**config.mk**
```make
export PLATFORM = asap7
export DESIGN_NAME = wb_write_port
export DESIGN_NICKNAME = d
export VERILOG_FILES = /design/src/rtl/wb_write_port_pkg.sv /design/src/rtl/wb_aux_fifo.sv /design/src/rtl/wb_write_port.sv
export SDC_FILE = /design/constraint.sdc
export NUM_CORES = 1
export LEC_CHECK = 0
export ABC_AREA = 1
export BUFFER_PORTS_ARGS = -buffer_cell BUFx3_ASAP7_75t_R
export CELL_PAD_IN_SITES_DETAIL_PLACEMENT = 0
export CELL_PAD_IN_SITES_GLOBAL_PLACEMENT = 1
export CORE_MARGIN = 3
export CORE_UTILIZATION = 43
export CORNER = TC
export DETAILED_ROUTE_END_ITERATION = 8
export GPL_TIMING_DRIVEN = 0
export PLACE_DENSITY = 0.81
export SLEW_MARGIN = 20
export SYNTH_ARGS = -nofsm -noshare
export SYNTH_HDL_FRONTEND = slang
export SYNTH_HIERARCHICAL = 1
export SYNTH_MINIMUM_KEEP_SIZE = 0
export SYNTH_SLANG_ARGS = --single-unit
```
**constraint.sdc**
```tcl
# times in ps, capacitances in fF
create_clock -name clk -period 450 [get_ports clk]
set_clock_uncertainty 15 [all_clocks]
set_input_delay 22.5 -clock clk [delete_from_list [all_inputs] [get_ports clk]]
set_output_delay 22.5 -clock clk [all_outputs]
set_load 2 [all_outputs]
```
**src/rtl/wb_write_port_pkg.sv**
```systemverilog
// wb_write_port_pkg
// Shared definitions for the writeback write-port sequencer:
//   REG_W     - register index width
//   ZERO, RA  - architectural register indices for $zero and $ra
//   aux_entry_t - one queued auxiliary write {rd, data}
package wb_write_port_pkg;

    localparam int REG_W = 5;

    localparam logic [REG_W-1:0] ZERO = 5'd0;
    localparam logic [REG_W-1:0] RA   = 5'd31;

    typedef struct packed {
        logic [REG_W-1:0] rd;
        logic [31:0]      data;
    } aux_entry_t;

endpackage

```
**src/rtl/wb_aux_fifo.sv**
```systemverilog
// wb_aux_fifo
// Small FIFO holding auxiliary (mult/div, load-miss) register writes in
// acceptance order.
// Parameters: DEPTH - number of entries (power of two, >= 2)
// Ports:
//   clk, reset          - clock, synchronous active-high reset
//   push, push_entry    - write push_entry at the tail
//   pop                 - advance the head (caller only pops when non-empty)
//   head_entry          - current head, readable in the same cycle as pop
//   count, full, empty  - occupancy, all from registered state
// Push and pop in the same cycle leave count unchanged at any occupancy.
module wb_aux_fifo
    import wb_write_port_pkg::*;
#(
    parameter int DEPTH = 2
) (
    input  logic                       clk,
    input  logic                       reset,
    input  logic                       push,
    input  aux_entry_t                 push_entry,
    input  logic                       pop,
    output aux_entry_t                 head_entry,
    output logic [$clog2(DEPTH):0]     count,
    output logic                       full,
    output logic                       empty
);

    localparam int PTR_W = $clog2(DEPTH);
    localparam logic [PTR_W:0] DEPTH_C = (PTR_W + 1)'(DEPTH);

    aux_entry_t         mem_reg [DEPTH];
    logic [PTR_W-1:0]   wr_ptr_reg;
    logic [PTR_W-1:0]   rd_ptr_reg;
    logic [PTR_W:0]     count_reg;

    // Storage carries no reset; stale contents are unreachable once the
    // pointers and count are cleared.
    always_ff @(posedge clk) begin
        if (push) begin
            mem_reg[wr_ptr_reg] <= push_entry;
        end
    end

    // DEPTH is a power of two, so the pointers wrap naturally.
    always_ff @(posedge clk) begin
        if (reset) begin
            wr_ptr_reg <= '0;
            rd_ptr_reg <= '0;
            count_reg  <= '0;
        end else begin
            if (push) begin
                wr_ptr_reg <= wr_ptr_reg + 1'b1;
            end
            if (pop) begin
                rd_ptr_reg <= rd_ptr_reg + 1'b1;
            end
            case ({push, pop})
                2'b10:   count_reg <= count_reg + 1'b1;
                2'b01:   count_reg <= count_reg - 1'b1;
                default: count_reg <= count_reg;
            endcase
        end
    end

    assign head_entry = mem_reg[rd_ptr_reg];
    assign count      = count_reg;
    assign full       = (count_reg == DEPTH_C);
    assign empty      = (count_reg == '0);

endmodule

```
**src/rtl/wb_write_port.sv**
```systemverilog
// wb_write_port
// Owns the single register-file write port. Each cycle it registers one
// write chosen by priority: pipeline writeback, then the aux FIFO head, then
// a same-cycle aux result bypassing an empty FIFO. Aux results that are
// accepted but not emitted are queued in wb_aux_fifo.
// Optional feature macro: WB_SCOREBOARD_EN - when defined, pending_mask
// tracks issued long-latency destinations; otherwise it is tied to 0 and
// aux_issue/aux_issue_rd are ignored.
// Ports:
//   clk, reset                          - clock, synchronous active-high reset
//   wb_valid/wb_rd/wb_data/wb_jal       - pipeline writeback request
//   aux_valid/aux_ready/aux_rd/aux_data - aux result handshake
//   aux_issue/aux_issue_rd              - scoreboard set on long-latency issue
//   rf_rd/rf_write_data/rf_reg_write/rf_jal - registered write to the RF
//   pending_mask                        - outstanding aux destinations
//   stall_req                           - FIFO full, pipeline should bubble
module wb_write_port
    import wb_write_port_pkg::*;
#(
    parameter int AUX_DEPTH = 2
) (
    input  logic             clk,
    input  logic             reset,
    input  logic             wb_valid,
    input  logic [REG_W-1:0] wb_rd,
    input  logic [31:0]      wb_data,
    input  logic             wb_jal,
    input  logic             aux_valid,
    output logic             aux_ready,
    input  logic [REG_W-1:0] aux_rd,
    input  logic [31:0]      aux_data,
    input  logic             aux_issue,
    input  logic [REG_W-1:0] aux_issue_rd,
    output logic [REG_W-1:0] rf_rd,
    output logic [31:0]      rf_write_data,
    output logic             rf_reg_write,
    output logic             rf_jal,
    output logic [31:0]      pending_mask,
    output logic             stall_req
);

    localparam int CNT_W = $clog2(AUX_DEPTH) + 1;

    aux_entry_t        head_entry;
    logic [CNT_W-1:0]  fifo_count;
    logic              fifo_full;
    logic              fifo_empty;
    logic              aux_fire;
    logic              fifo_push;
    logic              fifo_pop;

    logic [REG_W-1:0]  rf_rd_reg,   rf_rd_next;
    logic [31:0]       rf_data_reg, rf_data_next;
    logic              rf_we_reg,   rf_we_next;
    logic              rf_jal_reg,  rf_jal_next;
    logic              aux_emit;
    logic [REG_W-1:0]  aux_emit_rd;

    // Ready looks only at registered occupancy, never at this cycle's pop.
    assign aux_ready = ~reset & ~fifo_full;
    assign aux_fire  = aux_valid & aux_ready;
    assign stall_req = (fifo_count == CNT_W'(AUX_DEPTH));

    // Head leaves whenever the pipeline is idle; a fresh aux result skips
    // the FIFO only when nothing older is queued, preserving order.
    assign fifo_pop  = ~wb_valid & ~fifo_empty;
    assign fifo_push = aux_fire & ~(~wb_valid & fifo_empty);

    wb_aux_fifo #(
        .DEPTH (AUX_DEPTH)
    ) u_fifo (
        .clk        (clk),
        .reset      (reset),
        .push       (fifo_push),
        .push_entry ({aux_rd, aux_data}),
        .pop        (fifo_pop),
        .head_entry (head_entry),
        .count      (fifo_count),
        .full       (fifo_full),
        .empty      (fifo_empty)
    );

    always_comb begin
        rf_we_next   = 1'b0;
        rf_jal_next  = 1'b0;
        rf_rd_next   = rf_rd_reg;
        rf_data_next = rf_data_reg;
        aux_emit     = 1'b0;
        aux_emit_rd  = ZERO;
        if (wb_valid) begin
            rf_jal_next  = wb_jal;
            rf_rd_next   = wb_jal ? RA : wb_rd;
            rf_data_next = wb_data;
            rf_we_next   = wb_jal | (wb_rd != ZERO);
        end else if (!fifo_empty) begin
            rf_rd_next   = head_entry.rd;
            rf_data_next = head_entry.data;
            rf_we_next   = (head_entry.rd != ZERO);
            aux_emit     = 1'b1;
            aux_emit_rd  = head_entry.rd;
        end else if (aux_fire) begin
            rf_rd_next   = aux_rd;
            rf_data_next = aux_data;
            rf_we_next   = (aux_rd != ZERO);
            aux_emit     = 1'b1;
            aux_emit_rd  = aux_rd;
        end
    end

    always_ff @(posedge clk) begin
        if (reset) begin
            rf_rd_reg   <= ZERO;
            rf_data_reg <= '0;
            rf_we_reg   <= 1'b0;
            rf_jal_reg  <= 1'b0;
        end else begin
            rf_rd_reg   <= rf_rd_next;
            rf_data_reg <= rf_data_next;
            rf_we_reg   <= rf_we_next;
            rf_jal_reg  <= rf_jal_next;
        end
    end

    assign rf_rd         = rf_rd_reg;
    assign rf_write_data = rf_data_reg;
    assign rf_reg_write  = rf_we_reg;
    assign rf_jal        = rf_jal_reg;

`ifdef WB_SCOREBOARD_EN
    logic [31:0] pending_reg;

    // One flop per register; $zero can never be pending. Set beats clear.
    for (genvar gi = 0; gi < 32; gi++) begin : g_pending
        if (gi == 0) begin : g_zero
            always_ff @(posedge clk) begin
                pending_reg[gi] <= 1'b0;
            end
        end else begin : g_bit
            always_ff @(posedge clk) begin
                if (reset) begin
                    pending_reg[gi] <= 1'b0;
                end else if (aux_issue && (aux_issue_rd == REG_W'(gi))) begin
                    pending_reg[gi] <= 1'b1;
                end else if (aux_emit && (aux_emit_rd == REG_W'(gi))) begin
                    pending_reg[gi] <= 1'b0;
                end
            end
        end
    end

    assign pending_mask = pending_reg;
`else
    logic unused_scoreboard;
    assign unused_scoreboard = ^{aux_issue, aux_issue_rd, aux_emit, aux_emit_rd};
    assign pending_mask      = 32'd0;
`endif

endmodule

```
== Yosys cells after proc, flatten, opt, wreduce, memory -nomap -nowiden ==
Memories as Yosys holds them, arrays and structs flattened. A register that Yosys moved wholly into a read port is not among the register bits.
Cells that the tools add are included.

* Bitwise gates (word level): 11
* Reductions and logical operators: 6
* Add/subtract/negate cells: 4
* Equal/unequal tests: 4
* Multiplexer cells: 15

{| class="wikitable"
|+ Operator list
! operator !! number
|-
| 2-to-1 mux 32 bit || 3
|-
| 2-to-1 mux 5 bit || 4
|-
| nonzero test 5 bit || 3
|-
| 2-to-1 mux 1 bit || 7
|-
| AND 1 bit || 5
|-
| NOT 1 bit || 5
|-
| equality test 2 bit (second input constant) || 2
|-
| case mux 2 bit (2 select lines) || 1
|-
| inequality test 3 x 2 -> 1 bit (second input constant) || 1
|-
| adder 1 bit (second input constant) || 2
|-
| adder 2 x 1 -> 2 bit (second input constant) || 1
|-
| equality test 2 x 1 -> 1 bit (second input constant) || 1
|-
| logical NOT 2 bit || 1
|-
| nonzero test 2 bit || 1
|-
| OR reduction 2 bit || 1
|-
| subtractor 2 x 1 -> 2 bit (second input constant) || 1
|-
| OR 1 bit || 1
|}

* Memories kept: 1
* Bits of input ports: 85
* Memory bits (writable): 74
* Flip-flop bits (word level): 43
* Output and inout port bits: 73
* Word-level logic and storage cells: 48

{| class="wikitable"
|+ Memory list
! memory !! words !! width !! read ports !! clocked after memory_dff !! wr ports !! RTL line !! text
|-
| u_fifo.mem_reg || 2 || 37 || 1 || 1 || 1 || wb_aux_fifo.sv:31 || <nowiki>aux_entry_t mem_reg [DEPTH];</nowiki>
|}

== Depth between registers and ports, before layout ==
Gate-level depths: netlist (run 1).

* Depth after elaboration: 7
* Depth in mapped cells: 12
* Mapped depth without buffers: 10

== Cells and area by module ==
Netlist (run 1), hierarchy kept.

{| class="wikitable"
|+ By module, submodules not included
! module !! area each (sq um) !! times used !! cells an instance !! sequential area each (sq um)
|-
| wb_aux_fifo || 49.572 || 1 || 386 || 23.036
|-
| wb_write_port || 40.737 || 1 || 324 || 11.372
|}

== Worst setup path before layout (run 1) ==
No wires, ideal clock.

* Path kind: reg2reg
* Start: reg u_fifo.count_reg[1], in the netlist u_fifo/count[1]
* End: mem u_fifo/mem_reg[1][14] (netlist name)
* Setup time: 17.5 ps
* Slack: 93.4 ps
* Data arrival time: 324.1 ps
* Stages on the path, launching flop included: 13
* Path through: DFFHQNx1 > AND2x2 > BUFx6f > INVx2 > NOR2x2 > BUFx2 > NOR2x1 > INVx3 > OR2x6 > BUFx12f > BUFx12f > NAND2x1 > OA21x2

{| class="wikitable"
|+ RTL lines
! element !! RTL line !! text
|-
| start, declared || wb_aux_fifo.sv:34 || <nowiki>logic [PTR_W:0] count_reg;</nowiki>
|-
| start signal, assigned || wb_aux_fifo.sv:58 || <nowiki>2'b10: count_reg <= count_reg + 1'b1;</nowiki>
|-
| start signal, assigned || wb_aux_fifo.sv:59 || <nowiki>2'b01: count_reg <= count_reg - 1'b1;</nowiki>
|-
| start signal, assigned || wb_aux_fifo.sv:60 || <nowiki>default: count_reg <= count_reg;</nowiki>
|-
| logical NOT 2 bit || wb_aux_fifo.sv:68 || <nowiki>assign empty = (count_reg == '0);</nowiki>
|-
| named net fifo_empty || wb_write_port.sv:47 || <nowiki>logic fifo_empty;</nowiki>
|-
| AND 1 bit || wb_write_port.sv:67 || <nowiki>assign fifo_push = aux_fire & ~(~wb_valid & fifo_empty);</nowiki>
|-
| NOT 1 bit || wb_write_port.sv:67 ||
|-
| AND 1 bit || wb_write_port.sv:67 ||
|-
| named net fifo_push || wb_write_port.sv:49 || <nowiki>logic fifo_push;</nowiki>
|-
| 2-to-1 mux 1 bit || wb_aux_fifo.sv:39 || <nowiki>if (push) begin</nowiki>
|-
| 2-to-1 mux 1 bit (not written as such) || wb_aux_fifo.sv:40 || <nowiki>mem_reg[wr_ptr_reg] <= push_entry;</nowiki>
|-
| end, declared || wb_aux_fifo.sv:31 ||
|}

The timed path passes the listed nets, and every way through them passes these cells.

== Worst setup path in the final report (run 1) ==
* Start: reg u_fifo.count_reg[1], in the netlist u_fifo/count[1]
* End: mem u_fifo/mem_reg[0][18] (netlist name)

The elaborated chain is that of the path after synthesis.

==> results.py, run 1 <==
metrics = {
    "clock_network": {
        "insertion_delay_ps": 86,
        "cts_sinks": 118,
        "cts-htree-levels": 4,
        "root_buffer": "BUFx4",
        "clk_path_buf_depth": 2,
        "cts_tree": "built",
        "cts-resized-gates": 0,
        "clkSlewWorstSetupHoldPaths_ps": 14,
        "cts_made_buffers": 17,
    },
    "timing": {
        "tightest_slew_ps": 78.54,
        "final-setup-viol-count": 0,
        "fin_setup_tns_ps": 0,
        "hold_viol": 3,
        "timing.final.crit_period_ps": 408.4,
        "period_share_pct": 90.75,
        "finalMaxSlewViolations": 0,
        "rsz0062_at_grt": "no",
        "hold-worst-slack_ps": -0.9804,
        "slew_headroom_pct": 75.46,
        "max_freq_mhz": 2449,
    },
    "worst_setup_path": {
        "startpoint": "u_fifo/count[1]",
        "r2r_setup_slack_ps": 42,
        "crit_path_max_fanout": 10,
        "cp.arrival_ps": 462,
        "critPathRequiredTime_ps": 504,
        "worst_setup_path_end_kind": "flip-flop",
        "r2r-start": "u_fifo/count[1]",
        "worst_setup_path_start_kind": "flip-flop",
        "path_class": "reg2reg",
    },
    "power": {
        "combPwrFrac_pct": 43.9,
        "p_per_area_nw_per_um2": 12770,
        "leakage_nw": 119.6,
        "pwr-share-seq_pct": 37.3,
        "p_clk_share_pct": 18.7,
        "p_switching_mw": 0.5589,
        "peakVddDrop_mv": 3.935,
        "switching_share_pct": 32.56,
        "p_int_mw": 1.157,
    },
    "grt": {
        "grt_pass1_vias": 7346,
        "grt_use_total_pct": 7.522,
        "grt_pass1_wl_mm": 3.921,
        "overflow": 0,
        "grt_max_degree": 17,
    },
    "run": {
        "maxCapViolCount": 0,
    },
    "synth": {
        "netlist_area_um2": 90.31,
        "synth_top_area_share_pct": 38.10,
        "synth_seq_area_share_pct": 38.10,
        "synth_cell_types": 26,
        "synth_top_area_cell": "DFFHQNx1",
        "yosys_warnings": 33,
        "syn_area_per_cell_um2": 0.1272,
        "synthTopCellsByArea": "DFFHQNx1, NOR2x1, AO21x1",
        "ys_seq_elements": 118,
        "async_flop_share_pct": 0,
        "synth-main-ff-cell": "DFFHQNx1",
        "syn_inst": 710,
    },
    "floorplan": {
        "core_area_um2": 202.4,
        "std_cell_rows": 52,
        "io_pins": 158,
        "die_area_um2": 419.9,
        "die_x_um": 20.49,
        "initial_utilization_pct": 44.61,
        "die_h_um": 20.49,
    },
    "detailed_routing": {
        "drt_wl_total_mm": 2.706,
        "m3_length_mm": 1.287,
        "drtAntennaViolNets": 0,
        "vias": 7829,
        "wl_m2_um": 959,
        "drt-initial-drc-count": 157,
        "first_pass_iters": 4,
        "wire_per_inst_um": 2.033,
        "drc": 0,
        "dr_wl_m4_um": 305,
        "viasPerCell": 5.882,
    },
    "cells_and_area": {
        "post-route-util_pct": 66.39,
        "largest_reg_flops": 74,
        "syn_to_final_growth_pct": 48.80,
        "diodes": 0,
        "drive_above_1_share_pct": 53.46,
        "final_nets": 1301,
    },
    "placed_design": {
        "post-dp-hpwl_mm": 1.898,
        "gp_congestion": 0.5384,
        "port_buffers": 119,
    },
    "worst_hold_path": {
        "min_path_type": "in2reg",
        "hp-start": "aux_valid",
    },
    "outcome": {
        "violations": "negative hold slack",
        "status": "finished, violations left",
    },
}
[power by group through the flow]
| stage | Combinational, mW | Sequential, mW | Clock (mW) |
|---|---|---|---|
| CTS | 0.712 | 0.641 | 0.324 |
| detailed placement | 0.621 | 0.650 | 0 |
| finish | 0.754 | 0.641 | 0.322 |
| global route | 0.790 | 0.648 | 0.334 |
| floorplan | 0.506 | 0.642 | 0 |
| global placement | 0.613 | 0.648 | 0 |
[critical path, stage by stage (launching register included)]
cell	delay (ps)
DFFHQNx1	67
AND2x2	33
BUFx6f	21
INVx2	11
NOR2x2	17
BUFx2	44
NOR2x1	37
AND2x2	33
BUFx6f	25
BUFx2	37
AO21x1	26
BUFx2	18
[through the flow]
stage	power, mW	instances	setup slack [ps]	hold slack (ps)	instance area (um^2)
after detailed placement	1.271	964	59.44	30.31	105.1
after global placement	1.261	964	60.91	30.18	105.1
after global routing	1.772	1331	29.83	0.1880	134.4
final	1.716	1331	41.63	-0.9804	134.4
after CTS	1.677	1194	48.40	-52.62	124.4
after floorplan	1.148	741	93.37	2.209	91.66
[final timing paths]
path | endpoint | depth (start not counted)
worst min register to register | flip-flop | 1
worst max register to register | u_fifo/mem_reg[0][18] | 11
worst min-delay path | u_fifo/wr_ptr_reg | 6
worst max-delay path | u_fifo/mem_reg[0][18] | 11
[repair_timing]
action / 4_1_cts / 5_1_grt
setup endpoints to repair: 0 / 0
hold buffers: 200 / 137
setup buffers: 0 / 0
hold endpoints to repair: 118 / 76
[area by class of cell]
type / count / area (um^2)
plain buffers: 80 / 7.698
clock buffers: 28 / 4.564
clock inverters: 2 / 0.1458
fillers: 1046 / 68.04
inverters: 86 / 3.805
multi-input cells: 425 / 44.35
flip-flops and latches: 118 / 34.41
well taps: 104 / 3.033
tie cells: 32 / 1.400
repair buffers: 456 / 34.98
[cells in the final DEF (no fill, tap or decap), drive strengths merged]
cell type,instances
DFFHQN,118
TIELO,32
NOR2,92
OR3,1
NAND2,43
AND2,39
XOR2,1
INV,88
AOI221,28
BUF,564
AND3,9
OR2,3
AOI21,41
OAI21,44
OA21,41
AOI211,5
AO21,78
[synthesized netlist by cell type (all sizes together), types with 3 or more instances]
library cell,count
AOI21,41
DFFHQN,118
INV,86
AND3,9
BUF,80
OAI21,44
NAND2,43
NOR2,92
AND2,39
AOI211,5
OR2,3
OA21,41
AOI221,28
AO21,78
[cell families after synthesis]
group	synth area share [%]
AOI/OAI and AO/OA	30.46
and+or+nand+nor	18.47
xor gates and xnor gates	0.1776
other	0.04843
buffers and inverters	12.74
DFF	38.10
[routing by layer]
metal | track usage (%) | vias to the layer above | part of all wire, %
M1 | - | 3260 | -
M2 | 14.70 | 4060 | 35
M3 | 14.81 | 406 | 48
M4 | 4.219 | 101 | 11
M5 | 3.056 | 2 | 5.7
M6 | 0 | 0 | 0
M7 | 0 | - | 0
Note: power is estimated with default switching activity, not from simulation.
==> run 2: changes to the inputs <==
--- a/config.mk
+++ b/config.mk
@@ -10,11 +10,12 @@
 export CELL_PAD_IN_SITES_DETAIL_PLACEMENT = 0
 export CELL_PAD_IN_SITES_GLOBAL_PLACEMENT = 1
 export CORE_MARGIN = 3
-export CORE_UTILIZATION = 43
+export CORE_UTILIZATION = 40
 export CORNER = TC
 export DETAILED_ROUTE_END_ITERATION = 8
 export GPL_TIMING_DRIVEN = 0
-export PLACE_DENSITY = 0.81
+export PLACE_DENSITY = 0.76
+export SKIP_CTS_REPAIR_TIMING = 1
 export SLEW_MARGIN = 20
 export SYNTH_ARGS = -nofsm -noshare
 export SYNTH_HDL_FRONTEND = slang
==> results.py, run 2 (synthesis gave the netlist of run 1 again) <==
metrics = {
    "detailed_routing": {
        "drt_wl_total_mm": 2.599,
        "dr_wl_m4_um": 312,
        "first_pass_iters": 3,
        "wl_m2_um": 949,
        "wire_per_inst_um": 2.171,
        "vias": 7284,
        "m3_length_mm": 1.163,
        "drc": 0,
        "viasPerCell": 6.085,
        "drtAntennaViolNets": 0,
        "drt-initial-drc-count": 98,
    },
    "power": {
        "peakVddDrop_mv": 3.756,
        "p_switching_mw": 0.5472,
        "p_int_mw": 1.138,
        "switching_share_pct": 32.47,
        "p_clk_share_pct": 19.9,
        "p_per_area_nw_per_um2": 13520,
        "pwr-share-seq_pct": 38.0,
        "leakage_nw": 110.1,
        "combPwrFrac_pct": 42.0,
    },
    "worst_setup_path": {
        "worst_r2r_path_depth": 13,
        "path_class": "reg2reg",
        "worst_setup_path_end_kind": "flip-flop",
        "crit_path_max_fanout": 10,
        "cp.arrival_ps": 464,
        "worst_setup_path_start_kind": "flip-flop",
        "critPathRequiredTime_ps": 504,
    },
    "run": {
        "maxCapViolCount": 0,
    },
    "clock_network": {
        "cts_made_buffers": 17,
        "cts-htree-levels": 4,
        "cts_sinks": 118,
        "clk_path_buf_depth": 2,
        "cts_tree": "built",
        "clkSlewWorstSetupHoldPaths_ps": 13,
        "insertion_delay_ps": 82,
        "root_buffer": "BUFx4",
    },
    "grt": {
        "overflow": 0,
        "grt_pass1_vias": 6260,
        "grt_use_m4_pct": 4.148,
        "grt_max_degree": 17,
        "grt_use_total_pct": 6.666,
        "grt_pass1_wl_mm": 3.577,
        "grt_busiest_layer": "M2",
        "grt_use_m2_pct": 13.36,
        "use_m3_pct": 12.05,
    },
    "outcome": {
        "violations": "negative hold slack",
        "status": "finished, violations left",
    },
    "placed_design": {
        "placed_cells": 968,
        "post-dp-hpwl_mm": 1.927,
        "pre_cts_slack_ps": 57.03,
        "gp_congestion": 0.5328,
        "port_buffers": 119,
        "placed_area_um2": 105.2,
    },
    "timing": {
        "final-setup-viol-count": 0,
        "hold_viol": 42,
        "worst_slack_ps": 39.99,
        "slew_headroom_pct": 75.19,
        "fin_setup_tns_ps": 0,
        "timing.final.crit_period_ps": 410.0,
        "max_freq_mhz": 2439,
        "period_share_pct": 91.11,
        "finalMaxSlewViolations": 0,
        "rsz0062_at_grt": "no",
        "tightest_slew_ps": 79.38,
        "hold-worst-slack_ps": -48.66,
    },
    "cells_and_area": {
        "syn_to_final_growth_pct": 38.08,
        "drive_above_1_share_pct": 47.57,
        "diodes": 0,
        "post-route-util_pct": 57.18,
        "final_nets": 1164,
        "fin_cells": 1197,
        "largest_reg_flops": 74,
        "fin_area_um2": 124.7,
        "final_cell_mix": "BUFx2, BUFx3, DFFHQNx1",
        "final_common_cell": "BUFx2",
    },
    "floorplan": {
        "std_cell_rows": 54,
        "die_h_um": 21.03,
        "die_area_um2": 442.1,
        "die_x_um": 21.03,
        "core_area_um2": 218.1,
        "io_pins": 158,
        "initial_utilization_pct": 41.41,
    },
    "worst_hold_path": {
        "hold_path_depth": 2,
        "min_path_type": "in2reg",
    },
}
run 2: metal layers:
metal	vias to the layer above	share of wire, %
M1	2985	-
M2	3806	37
M3	384	45
M4	107	12
M5	2	6.6
M6	0	0
M7	-	0
run 2: power groups by stage:
stage	clock, mW	sequential (mW)	combinational, mW
final	0.336	0.641	0.709
after global routing	0.348	0.648	0.746
after CTS	0.338	0.641	0.625
after detailed placement	0	0.650	0.621
after global placement	0	0.648	0.614
after floorplan	0	0.642	0.506
run 2: final timing paths:
kind,slack [ps],startpoint,to
min reg2reg,49,u_fifo/rd_ptr_reg,flip-flop
max,40,u_fifo/count[1],u_fifo/mem_reg[1][29]
min,-49,aux_rd[1],u_fifo/mem_reg[0][33]
max reg2reg,40,u_fifo/count[1],u_fifo/mem_reg[1][29]
run 2: per-stage QoR:
stage,power (mW),hold slack [ps]
floorplan,1.148,2.209
global placement,1.262,28.09
detailed placement,1.272,27.95
CTS,1.604,-61.22
global route,1.741,-52.75
finish,1.686,-48.66
run 2: area by class of cell:
class	count	area, um^2
clock inverters	1	0.07290
multi-input cells	425	44.35
plain buffers	80	7.698
flip-flops and latches	118	34.41
inverters	86	3.805
tie cells	32	1.400
fillers	1187	93.38
repair buffers	319	24.99
clock buffers	28	4.826
well taps	108	3.149
run 2: worst max-delay path: stages (launching register included):
cell and delay (ps):
DFFHQNx1 67, AND2x2 33, BUFx6f 21, INVx2 12, NOR2x2 18, BUFx2 44
NOR2x1 36, INVx3 16, OR2x6 30, BUFx12f 21, BUFx12f 22, NAND2x1 12
OA21x2 23, BUFx2 17
==> run 3: changes to the inputs <==
--- a/config.mk
+++ b/config.mk
@@ -14,11 +14,9 @@
 export CORNER = TC
 export DETAILED_ROUTE_END_ITERATION = 8
 export GPL_TIMING_DRIVEN = 0
-export PLACE_DENSITY = 0.76
+export PLACE_DENSITY = 0.75
 export SKIP_CTS_REPAIR_TIMING = 1
 export SLEW_MARGIN = 20
 export SYNTH_ARGS = -nofsm -noshare
 export SYNTH_HDL_FRONTEND = slang
-export SYNTH_HIERARCHICAL = 1
-export SYNTH_MINIMUM_KEEP_SIZE = 0
 export SYNTH_SLANG_ARGS = --single-unit
==> results.py, run 3 <==
metrics = {
    "detailed_routing": {
        "drt_wl_total_mm": 2.904,
        "drtAntennaViolNets": 0,
        "first_pass_iters": 4,
        "viasPerCell": 6.235,
        "drt-initial-drc-count": 107,
        "vias": 8355,
        "drc": 0,
        "wire_per_inst_um": 2.167,
    },
    "synth": {
        "synth.most_common_cell": "NAND2x1",
        "synthTopCellsByArea": "DFFHQNx1, NAND3x1, NAND2x1",
        "yosys_warnings": 1,
        "synth_top_area_cell": "DFFHQNx1",
        "netlist_area_um2": 102.4,
        "syn_inst": 820,
        "async_flop_share_pct": 0,
        "yosys-top-cells-count": "NAND2x1, DFFHQNx1, BUFx2",
        "synth-main-ff-cell": "DFFHQNx1",
        "ys_seq_elements": 118,
        "synth_seq_area_share_pct": 33.61,
        "syn_area_per_cell_um2": 0.1248,
        "synth_top_area_share_pct": 33.61,
        "synth_cell_types": 25,
    },
    "power": {
        "combPwrFrac_pct": 30.3,
        "switching_share_pct": 30.26,
        "peakVddDrop_mv": 2.789,
        "p_switching_mw": 0.3564,
        "pwr-share-seq_pct": 38.9,
        "leakage_nw": 119.2,
        "fin_total_pwr_mw": 1.178,
        "p_int_mw": 0.8213,
        "p_per_area_nw_per_um2": 8469,
        "p_clk_share_pct": 30.8,
    },
    "cells_and_area": {
        "final_cell_mix": "BUFx2, NAND2x1, BUFx3",
        "largest_reg_flops": 74,
        "nFillCells": 1440,
        "seqCellArea_um2": 34.41,
        "final_nets": 1296,
        "syn_to_final_growth_pct": 35.85,
        "fin_cells": 1340,
        "diodes": 0,
        "drive_above_1_share_pct": 46.57,
        "multiInputGateArea_um2": 56.95,
        "post-route-util_pct": 55.75,
        "final_common_cell": "BUFx2",
    },
    "worst_setup_path": {
        "worst_setup_path_start_kind": "flip-flop",
        "cp.arrival_ps": 404,
        "max_stage_delay_ps": 50,
        "cpMostUsedCell": "NOR2x2",
        "path_class": "reg2reg",
        "worst_setup_path_end_kind": "flip-flop",
        "crit_path_max_fanout": 10,
        "critPathRequiredTime_ps": 512,
        "crit_chain": "BUFx3 > INVx2 > NOR2x2 > NOR2x2 > NAND2x2 > NOR2x2 > BUFx6f > BUFx4f > NAND3x1 > BUFx2 > NAND2x1",
        "critPathSlowestCell": "DFFHQNx1",
    },
    "floorplan": {
        "io_pins": 158,
        "initial_utilization_pct": 41.03,
        "die_area_um2": 483.9,
        "die_x_um": 22.00,
        "die_h_um": 22.00,
        "core_area_um2": 249.5,
        "std_cell_rows": 58,
    },
    "timing": {
        "final-setup-viol-count": 0,
        "finalMaxSlewViolations": 0,
        "period_share_pct": 76.18,
        "tightest_slew_ps": 83.27,
        "hold_viol": 5,
        "hold-worst-slack_ps": -31.25,
        "fin_setup_tns_ps": 0,
        "slew_headroom_pct": 73.98,
        "timing.final.crit_period_ps": 342.8,
        "rsz0062_at_grt": "no",
        "max_freq_mhz": 2917,
    },
    "placed_design": {
        "port_buffers": 117,
        "gp_congestion": 0.5484,
        "post-dp-hpwl_mm": 2.143,
        "placed_cells": 1084,
    },
    "clock_network": {
        "insertion_delay_ps": 84,
        "cts_made_buffers": 17,
        "clkSlewWorstSetupHoldPaths_ps": 15,
        "clk_path_buf_depth": 2,
        "root_buffer": "BUFx4",
        "cts_tree": "built",
        "cts-htree-levels": 4,
        "cts_sinks": 118,
    },
    "run": {
        "maxCapViolCount": 0,
    },
    "grt": {
        "grt_max_degree": 17,
        "grt_use_total_pct": 6.718,
        "grt_pass1_vias": 6654,
        "overflow": 0,
        "grt_pass1_wl_mm": 3.951,
    },
    "outcome": {
        "violations": "negative hold slack",
        "status": "finished, violations left",
    },
    "worst_hold_path": {
        "min_path_type": "in2reg",
    },
}
run 3: per-stage QoR:
stage / cell area [um^2] / worst slack (ps)
after floorplan: 103.7 / 150.5
after global placement: 117.3 / 121.6
after detailed placement: 117.3 / 122.3
after CTS: 122.7 / 123.4
after global routing: 139.1 / 101.0
final: 139.1 / 107.2
run 3: cell type report:
| cell class | count | area share, % |
|---|---|---|
| Sequential cell | 118 | 24.74 |
| Inverter | 80 | 2.527 |
| Timing Repair Buffer | 341 | 19.10 |
| Clock buffer | 22 | 3.334 |
| Clock inverter | 10 | 0.5452 |
| Buffer | 96 | 5.358 |
| Tap cell | 116 | 2.432 |
| Tie cell | 32 | 1.007 |
| Multi-Input combinational cell | 525 | 40.95 |
run 3: path summary, 6_finish.rpt:
check | from | endpoint | slack, ps | depth (start not counted)
min reg2reg | u_fifo.mem_reg[1][26] | u_fifo.mem_reg[1][26] | 47 | 2
max | u_fifo.count[0] | u_fifo.mem_reg[1][33] | 107 | 11
min | wb_data[30] | rf_write_data[30] | -31 | 4
max reg2reg | u_fifo.count[0] | u_fifo.mem_reg[1][33] | 107 | 11
run 3: cell families (layout without fill, tap and decap cells):
group           count (synthesis)  after routing  synth area share (%)
simple gates                  292            292                 30.76
flops                         118            118                 33.61
buf+inv                       176            549                 10.71
other cells                     1             32               0.04273
compound gates                233            233                 24.87
run 3: power groups by stage:
stage	Clock [mW]	Combinational [mW]	Sequential, mW
after global placement	0	0.324	0.468
after CTS	0.366	0.327	0.459
after detailed placement	0	0.325	0.469
after floorplan	0	0.260	0.465
final	0.363	0.356	0.459
after global routing	0.377	0.376	0.462
run 3: per-layer routing:
layer / track usage (%) / wire [um] / up-vias
M6: 0 / 0 / 2
M7: 0 / 0 / -
M2: 14.58 / 1142 / 4458
M3: 11.85 / 1274 / 399
M5: 3.360 / 192 / 2
M1: - / - / 3381
M4: 3.358 / 294 / 113
run 3: worst max-delay path: cells and delay by family, from the launching register on:
kind / cells / cell delay (ps)
flops: 1 / 50
simple gates: 6 / 122
buf+inv: 5 / 133
